==> src/rtl/wave_gen.sv <==
// rtl/wave_gen.sv - DDS waveform generator with debounced wave/frequency step keys
// Phase accumulator drives a sine/square/triangle/sawtooth sample; keys step waveform and frequency.
module wave_gen #(
  parameter logic [31:0] FTW_BASE     = 32'd85899,
  parameter int          DEBOUNCE_CYC = 1000000
) (
  input  logic       clk,
  input  logic       rst,
  input  logic       wave_key,
  input  logic       freq_key,
  output logic [7:0] data,
  output logic [1:0] wave_sel,
  output logic [2:0] freq_idx,
  output logic [6:0] SEG_FREQ
);

  localparam int CW = $clog2(DEBOUNCE_CYC + 1);
  localparam logic [CW-1:0] CNT_LAST = CW'(DEBOUNCE_CYC - 1);

  // First quadrant of round(127*sin); the other three quadrants are mirrored from it.
  localparam logic [6:0] QSINE [65] = '{
    7'd0,   7'd3,   7'd6,   7'd9,   7'd12,  7'd16,  7'd19,  7'd22,  7'd25,  7'd28,
    7'd31,  7'd34,  7'd37,  7'd40,  7'd43,  7'd46,  7'd49,  7'd51,  7'd54,  7'd57,
    7'd60,  7'd63,  7'd65,  7'd68,  7'd71,  7'd73,  7'd76,  7'd78,  7'd81,  7'd83,
    7'd85,  7'd88,  7'd90,  7'd92,  7'd94,  7'd96,  7'd98,  7'd100, 7'd102, 7'd104,
    7'd106, 7'd107, 7'd109, 7'd111, 7'd112, 7'd113, 7'd115, 7'd116, 7'd117, 7'd118,
    7'd120, 7'd121, 7'd122, 7'd122, 7'd123, 7'd124, 7'd125, 7'd125, 7'd126, 7'd126,
    7'd126, 7'd127, 7'd127, 7'd127, 7'd127
  };

  typedef enum logic [1:0] {IDLE, PRESS_WAIT, HELD, RELEASE_WAIT} db_state_t;

  logic [1:0]    keys;
  logic [1:0]    sync [2];
  logic [1:0]    armed;
  logic [1:0]    press;
  db_state_t     st   [2];
  logic [CW-1:0] cnt  [2];
  logic [31:0]   acc;

  assign keys = {freq_key, wave_key};

  function automatic logic [7:0] sine_sample(input logic [7:0] p);
    logic [6:0] idx;
    logic [6:0] amp;
    idx = {1'b0, p[5:0]};
    amp = p[6] ? QSINE[7'd64 - idx] : QSINE[idx];
    return p[7] ? (8'd128 - {1'b0, amp}) : (8'd128 + {1'b0, amp});
  endfunction

  function automatic logic [7:0] wave_sample(input logic [7:0] p, input logic [1:0] sel);
    case (sel)
      2'd0:    return sine_sample(p);
      2'd1:    return p[7] ? 8'd0 : 8'd255;
      2'd2:    return p[7] ? ~{p[6:0], 1'b0} : {p[6:0], 1'b0};
      default: return p;
    endcase
  endfunction

  function automatic logic [6:0] seg_code(input logic [2:0] idx);
    case (idx)
      3'd0:    return 7'b1111001;
      3'd1:    return 7'b0100100;
      3'd2:    return 7'b0110000;
      3'd3:    return 7'b0011001;
      3'd4:    return 7'b0010010;
      3'd5:    return 7'b0000010;
      3'd6:    return 7'b1111000;
      default: return 7'b0000000;
    endcase
  endfunction

  // Synchronizers reset to "pressed" and armed stays low until a released level is seen,
  // so a key held through reset cannot register until it is let go and pressed again.
  always_ff @(posedge clk) begin
    if (rst) begin
      for (int i = 0; i < 2; i++) begin
        sync[i]  <= 2'b00;
        armed[i] <= 1'b0;
        st[i]    <= IDLE;
        cnt[i]   <= '0;
        press[i] <= 1'b0;
      end
    end else begin
      for (int i = 0; i < 2; i++) begin
        sync[i]  <= {sync[i][0], keys[i]};
        press[i] <= 1'b0;
        if (sync[i][1]) armed[i] <= 1'b1;
        case (st[i])
          IDLE: begin
            if (!sync[i][1] && armed[i]) begin
              st[i]  <= PRESS_WAIT;
              cnt[i] <= '0;
            end
          end
          PRESS_WAIT: begin
            if (sync[i][1]) begin
              st[i] <= IDLE;
            end else if (cnt[i] == CNT_LAST) begin
              st[i]    <= HELD;
              press[i] <= 1'b1;
            end else begin
              cnt[i] <= cnt[i] + 1'b1;
            end
          end
          HELD: begin
            if (sync[i][1]) begin
              st[i]  <= RELEASE_WAIT;
              cnt[i] <= '0;
            end
          end
          RELEASE_WAIT: begin
            if (!sync[i][1]) begin
              st[i] <= HELD;
            end else if (cnt[i] == CNT_LAST) begin
              st[i] <= IDLE;
            end else begin
              cnt[i] <= cnt[i] + 1'b1;
            end
          end
          default: st[i] <= IDLE;
        endcase
      end
    end
  end

  always_ff @(posedge clk) begin
    if (rst) begin
      acc      <= '0;
      wave_sel <= '0;
      freq_idx <= '0;
      data     <= 8'd128;
      SEG_FREQ <= 7'b1111001;
    end else begin
      acc      <= acc + (FTW_BASE << freq_idx);
      wave_sel <= wave_sel + {1'b0, press[0]};
      freq_idx <= freq_idx + {2'b00, press[1]};
      data     <= wave_sample(acc[31:24], wave_sel);
      SEG_FREQ <= seg_code(freq_idx);
    end
  end

endmodule
==> config.mk <==
export PLATFORM = asap7
export DESIGN_NAME = wave_gen
export DESIGN_NICKNAME = d
export VERILOG_FILES = /design/src/rtl/wave_gen.sv
export SDC_FILE = /design/constraint.sdc
export NUM_CORES = 1
export LEC_CHECK = 0
export BUFFER_PORTS_ARGS = -buffer_cell BUFx4_ASAP7_75t_R
export CAP_MARGIN = 20
export CORE_MARGIN = 2
export CORE_UTILIZATION = 35
export CORNER = TC
export DETAILED_ROUTE_END_ITERATION = 16
export PLACE_DENSITY_LB_ADDON = 0.25
export SLEW_MARGIN = 20
export SYNTH_ARGS = -nofsm -noshare
export SYNTH_HDL_FRONTEND = slang
export SYNTH_SLANG_ARGS = --single-unit
==> constraint.sdc <==
# times in ps, capacitances in fF
create_clock -name clk -period 985 [get_ports clk]
set_clock_uncertainty 5 [all_clocks]
set_input_delay 197 -clock clk [delete_from_list [all_inputs] [get_ports clk]]
set_output_delay 197 -clock clk [all_outputs]
set_load 2 [all_outputs]
==> results of run 1 <==
-- per-layer routing --
layer	track usage, %	part of all wire [%]	vias to the layer above
M7	0	0	-
M6	0	0	0
M5	0.772	0.77	0
M4	1.22	6.7	26
M3	11.6	48	382
M2	15.1	44	4964
M1	-	-	3570
-- layout by cell type (no fill, tap or decap), drive strengths merged, types with 29 or more instances in the layout --
master and n:
OAI21 35, BUF 43, AND2 64, OR2 29, OR3 77, INV 79, DFFHQN 104, NAND2 59
AOI21 31, AO21 92, NOR2 44, OA21 74, XNOR2 47, AND3 56
-- area by class of cell --
type                    instances  area share [%]
multi-input cells             774            65.6
flip-flops and latches        104            24.1
well taps                     136            3.15
repair buffers                 34            2.63
inverters                      75            2.61
clock inverters                 7            1.23
clock buffers                   9           0.729
-- worst min-delay path by stage --
stage / from / endpoint / depth (start not counted)
global placement: sync[0][2] / sync[0][3] / 1
global route: sync[0][2] / sync[0][3] / 1
floorplan: sync[0][0] / sync[0][1] / 1
CTS: sync[0][2] / sync[0][3] / 1
finish: sync[0][2] / sync[0][3] / 1
detailed placement: sync[0][2] / sync[0][3] / 1
-- cells by family after synthesis --
group | share of synthesized area (%)
compound gates | 31.0
buf+inv | 7.63
fa+ha+maj | 0.596
simple gates | 27.3
flops | 24.8
xor+xnor | 8.66
-- state kept, by name, summed over array words and instances, names as in the netlist --
| register | count |
|---|---|
| freq_idx | 3 |
| wave_sel | 2 |
| acc | 32 |
| st | 4 |
| press | 2 |
| armed | 2 |
| cnt | 40 |
| data | 8 |
| sync | 4 |
| SEG_FREQ | 7 |
-- power by group through the flow --
stage / Combinational (µW) / Clock [µW] / Sequential [µW]
global route: 78.8 / 82.4 / 156
detailed placement: 75.4 / 0 / 161
global placement: 75.5 / 0 / 161
finish: 75.5 / 76.4 / 155
floorplan: 80.3 / 0 / 151
CTS: 75.6 / 79.1 / 155
-- through the flow --
| stage | total power (µW) | utilization [%] | cells | worst slack [ps] | cell area, µm² |
|---|---|---|---|---|---|
| after global routing | 318 | 36.8 | 1139 | 339 | 126 |
| final | 307 | 36.8 | 1139 | 360 | 126 |
| after detailed placement | 236 | 36.1 | 1123 | 370 | 123 |
| after CTS | 310 | 36.8 | 1139 | 365 | 126 |
| after floorplan | 232 | - | 1036 | 456 | 122 |
| after global placement | 237 | 36.1 | 1123 | 375 | 123 |
==> results.yml, run 1 <==
global_route:
  grt_ovf: 0
  global_route.usage.total_pct: 5.94
  grt_start_max_net_pins: 42
  grt_first_pass_wirelength_mm: 4.04
  first_global_vias: 7833
critical_path:
  regToRegEndpoint: "acc[26]"
  regToRegSetupSlack_ps: 361
  worst_setup_path_startpoint: "freq_idx[1]"
  cpPeakStageDelay_ps: 136
  crit_path_cell_trace: "BUFx3 > INVx1 > BUFx4"
  cp_data_required_time_ps: 783
  timing.critical_path.max_delay_family: "buffers and inverters"
  crit_path_start_kind: "flip-flop"
  cp_slowest_cell: "DFFHQNx1"
  cp-endpoint: "freq_idx[1]"
  cp.arrival_ps: 423
  cp-end-kind: "primary output"
  timing.critical_path.buf_inv: 3
  criticalPathCategory: "reg2out"
  timing.rr.start: "freq_idx[1]"
  crit_path_max_fanout: 23
  worstSetupPathDepth: 3
  worst_reg_to_reg_path_cell_count: 13
timing:
  slew_headroom_pct: 40.6
  fmax_ghz: 1.60
  setup_total_negative_slack_ps: 0
  finalMaxSlewViolations: 0
  setup_violations: 0
  fin_crit_sh_pct: 63.4
  finalHoldViolations: 0
  rsz0062_at_grt: "no"
  final_period_minus_worst_setup_slack_ps: 625
  worst_hold_slack_ps: 44.3
  timing_worst_slew_pin_value_ps: 190
cells_and_area:
  layout-area-overhead-vs-synth_pct: 3.03
  fill_cells: 1665
  final-seq-area_um2: 30.3
  insertedDiodeCount: 0
  design.final.nets: 1003
  multi_input_area_um2: 82.6
  final_layout_size_suffix_gt1_share_pct: 34.2
floorplanning:
  placement_rows: 68
  fp.dieH_um: 22.7
  design.core.area_um2: 342
  floorplan.die.width_um: 22.7
  design.die.area_um2: 515
  initial_utilization_pct: 35.7
  design.portCount: 24
cts:
  path_clk_slew_ps: 38
  cts_resized: 0
  cts_tree: "built"
  cts_inserted_buffers: 9
  postCtsSetupBuffers: 0
  cts.sink_count: 104
  cts-root-to-sink-buffers: 2
  cts_hold_repair.buffers: 0
  htreeDepth: 3
  cell_at_the_root_of_the_clock_tree: "BUFx4"
  clkLatencyLatePin_ps: 71
power_and_ir_drop:
  power_switching_uw: 102
  internal_power_uw: 206
  power_frac_comb_pct: 24.6
  cellLeakagePower_uw: 0.128
  power.density_mw_per_mm2: 2440
  part_of_the_power_in_the_clock_network_pct: 24.9
  sequentialPowerShare_pct: 50.6
  power.ir.vdd_worst_mv: 0.967
  swShare_pct: 33.0
drt:
  firstDrtPassIters: 4
  drtAntennaViolNets: 0
  route.m4.wl_um: 172
  dr_total_vias: 8942
  route.detailed.vias_per_inst: 7.85
  m2_wl_mm: 1.15
  route.final.wire_length_mm: 2.58
  wl_m3_mm: 1.24
  detailedRoute.firstIterationViolations: 261
  drt-wirelength-per-cell_um: 2.27
  drcViolationCount: 0
synth:
  yosysTopAreaCell: "DFFHQNx1"
  yosys_warnings: 1
  syn_area_per_cell_um2: 0.118
  netlist_top_cells_count: "DFFHQNx1, AO21x1, BUFx2"
  yosys_register_bits: 104
  synth.top_cell.area_share_pct: 24.8
  post_synth_inst_count: 1036
  dominantRegCellSynth: "DFFHQNx1"
  area_of_the_mapped_netlist_um2: 122
  synth.yosys.seq_area_share_pct: 24.8
  postSynthNetCount: 1041
  synth_cell_types: 39
  synthMostInstantiatedCell: "DFFHQNx1"
  synthTopCellsByArea: "DFFHQNx1, AO21x1, OA21x2"
  asyncSetResetFlopFracSynth_pct: 0
placed_design:
  port_buffers: 23
  place_congestion: 0.568
  detailed_place_hpwl_mm: 1.75
status:
  outcome: "completed"
hold_path:
  min-delay-path-class: "reg2reg"
flow_run:
  drv_cap: 0
No activity file was read; power rests on OpenSTA's default activity.
==> run 2: changes to the inputs <==
==> constraint.sdc (replaced) <==
# times in ps, capacitances in fF
create_clock -name clk -period 540 [get_ports clk]
set_clock_uncertainty 5 [all_clocks]
set_input_delay 108 -clock clk [delete_from_list [all_inputs] [get_ports clk]]
set_output_delay 108 -clock clk [all_outputs]
set_load 2 [all_outputs]
==> run 2 against run 1 <==
Compared with the run above:
- non-clock buffer count increased by 19
- total power grew 80%
- design area grew 1.3%
- critical path type is now reg2reg
- critical endpoint is now cnt[1][19]
==> results.yml, run 2 (synthesis results as in run 1) <==
cells_and_area:
  largestRegisters: "cnt x40, acc x32, data x8"
  multi_input_area_um2: 82.6
  largest_reg_flops: 40
  final-seq-area_um2: 30.3
  mostFrequentLayoutCell: "DFFHQNx1"
  layout-area-overhead-vs-synth_pct: 4.35
  final_layout_size_suffix_gt1_share_pct: 35.4
  fill_cells: 1666
  insertedDiodeCount: 0
  largest_register: "cnt"
  post-route-util_pct: 37.3
  design.final.nets: 1022
  most-common-layout-cells: "DFFHQNx1, AO21x1, OR3x1, INVx1, OA21x2"
timing:
  fmax_ghz: 1.99
  slew_headroom_pct: 49.1
  final_period_minus_worst_setup_slack_ps: 502
  fin_crit_sh_pct: 93.0
  timing_worst_slew_pin_value_ps: 163
  finalMaxSlewViolations: 0
  finalHoldViolations: 0
  finalWorstSetupSlack_ps: 37.6
  setup_violations: 0
  setup_total_negative_slack_ps: 0
  rsz0062_at_grt: "no"
floorplanning:
  design.core.area_um2: 342
  initial_utilization_pct: 35.7
  floorplan.die.width_um: 22.7
  placement_rows: 68
  design.portCount: 24
  design.die.area_um2: 515
  fp.dieH_um: 22.7
cts:
  cts_resized: 0
  cts.sink_count: 104
  cts-root-to-sink-buffers: 2
  cts_inserted_buffers: 9
  clkLatencyLatePin_ps: 72
  cell_at_the_root_of_the_clock_tree: "BUFx4"
  postCtsSetupBuffers: 0
  cts_hold_repair.buffers: 0
  path_clk_slew_ps: 34
  htreeDepth: 3
  cts_tree: "built"
placed_design:
  pre_cts_slack_ps: 41.4
  place_congestion: 0.563
  detailed_place_hpwl_mm: 1.78
  port_buffers: 23
drt:
  route.final.wire_length_mm: 2.54
  drtAntennaViolNets: 0
  detailedRoute.firstIterationViolations: 242
  drcViolationCount: 0
  drt-wirelength-per-cell_um: 2.20
  route.detailed.vias_per_inst: 7.79
  firstDrtPassIters: 4
  dr_total_vias: 9020
critical_path:
  cp.arrival_ps: 558
  cp-end-kind: "flip-flop"
  crit_path_start_kind: "flip-flop"
  crit_path_max_fanout: 6
  criticalPathCategory: "reg2reg"
  cp_data_required_time_ps: 596
  worst_reg_to_reg_path_cell_count: 10
global_route:
  grt_ovf: 0
  global_route.usage.total_pct: 5.94
  grt_first_pass_wirelength_mm: 4.07
  first_global_vias: 7965
  grt_start_max_net_pins: 47
status:
  outcome: "completed"
power_and_ir_drop:
  power.ir.vdd_worst_mv: 1.77
  cellLeakagePower_uw: 0.132
  power.density_mw_per_mm2: 4340
hold_path:
  min_path_cells: 1
  min-delay-path-class: "reg2reg"
flow_run:
  drv_cap: 0
## run 2: cell count changes in the layout (fill, tap and decap cells not counted), sizes merged
cell | before | now
BUF | 43 | 63
CKINVDC | 3 | 2
## run 2: routing by layer
metal,track usage (%),vias up,wire length (µm)
M6,0,0,0
M1,-,3608,-
M3,11.5,330,1230
M4,1.24,32,144
M5,0.865,0,25
M2,15.1,5050,1140
M7,0,-,0
## run 2: area by class of cell
type / instances / share of cell area, %
multi-input cells: 774 / 64.7
flip-flops and latches: 104 / 23.8
repair buffers: 53 / 4.08
well taps: 136 / 3.11
inverters: 75 / 2.57
clock inverters: 6 / 0.903
clock buffers: 10 / 0.812
## run 2: critical path, stage by stage, from the launching register on
cell and delay (ps):
DFFHQNx1 75, OR4x1 59, OR3x1 45, OR2x2 36
OR5x1 62, OR3x1 41, OR2x2 34, OR4x1 54
OR3x1 40, OAI21x1 15, OA21x2 24
## run 2: power breakdown
group | switching, µW | internal [µW] | total [µW]
combinational | 55.5 | 81.8 | 137
clock | 90.7 | 42.6 | 133
sequential | 31.3 | 252 | 283
## run 2: final timing paths
path | slack, ps | startpoint | endpoint
min reg2reg | 42 | sync[0][0] | sync[0][1]
max | 38 | cnt[1][1] | cnt[1][19]
min | 42 | sync[0][0] | sync[0][1]
max reg2reg | 38 | cnt[1][1] | cnt[1][19]
## run 2: metrics by stage
step	instance area (µm²)	hold WS [ps]	power [µW]	std cells
final	128	42.0	554	1158
after floorplan	122	43.9	423	1036
after global routing	128	43.6	573	1158
after global placement	125	43.8	430	1142
after detailed placement	125	44.2	430	1142
after CTS	128	42.2	558	1158
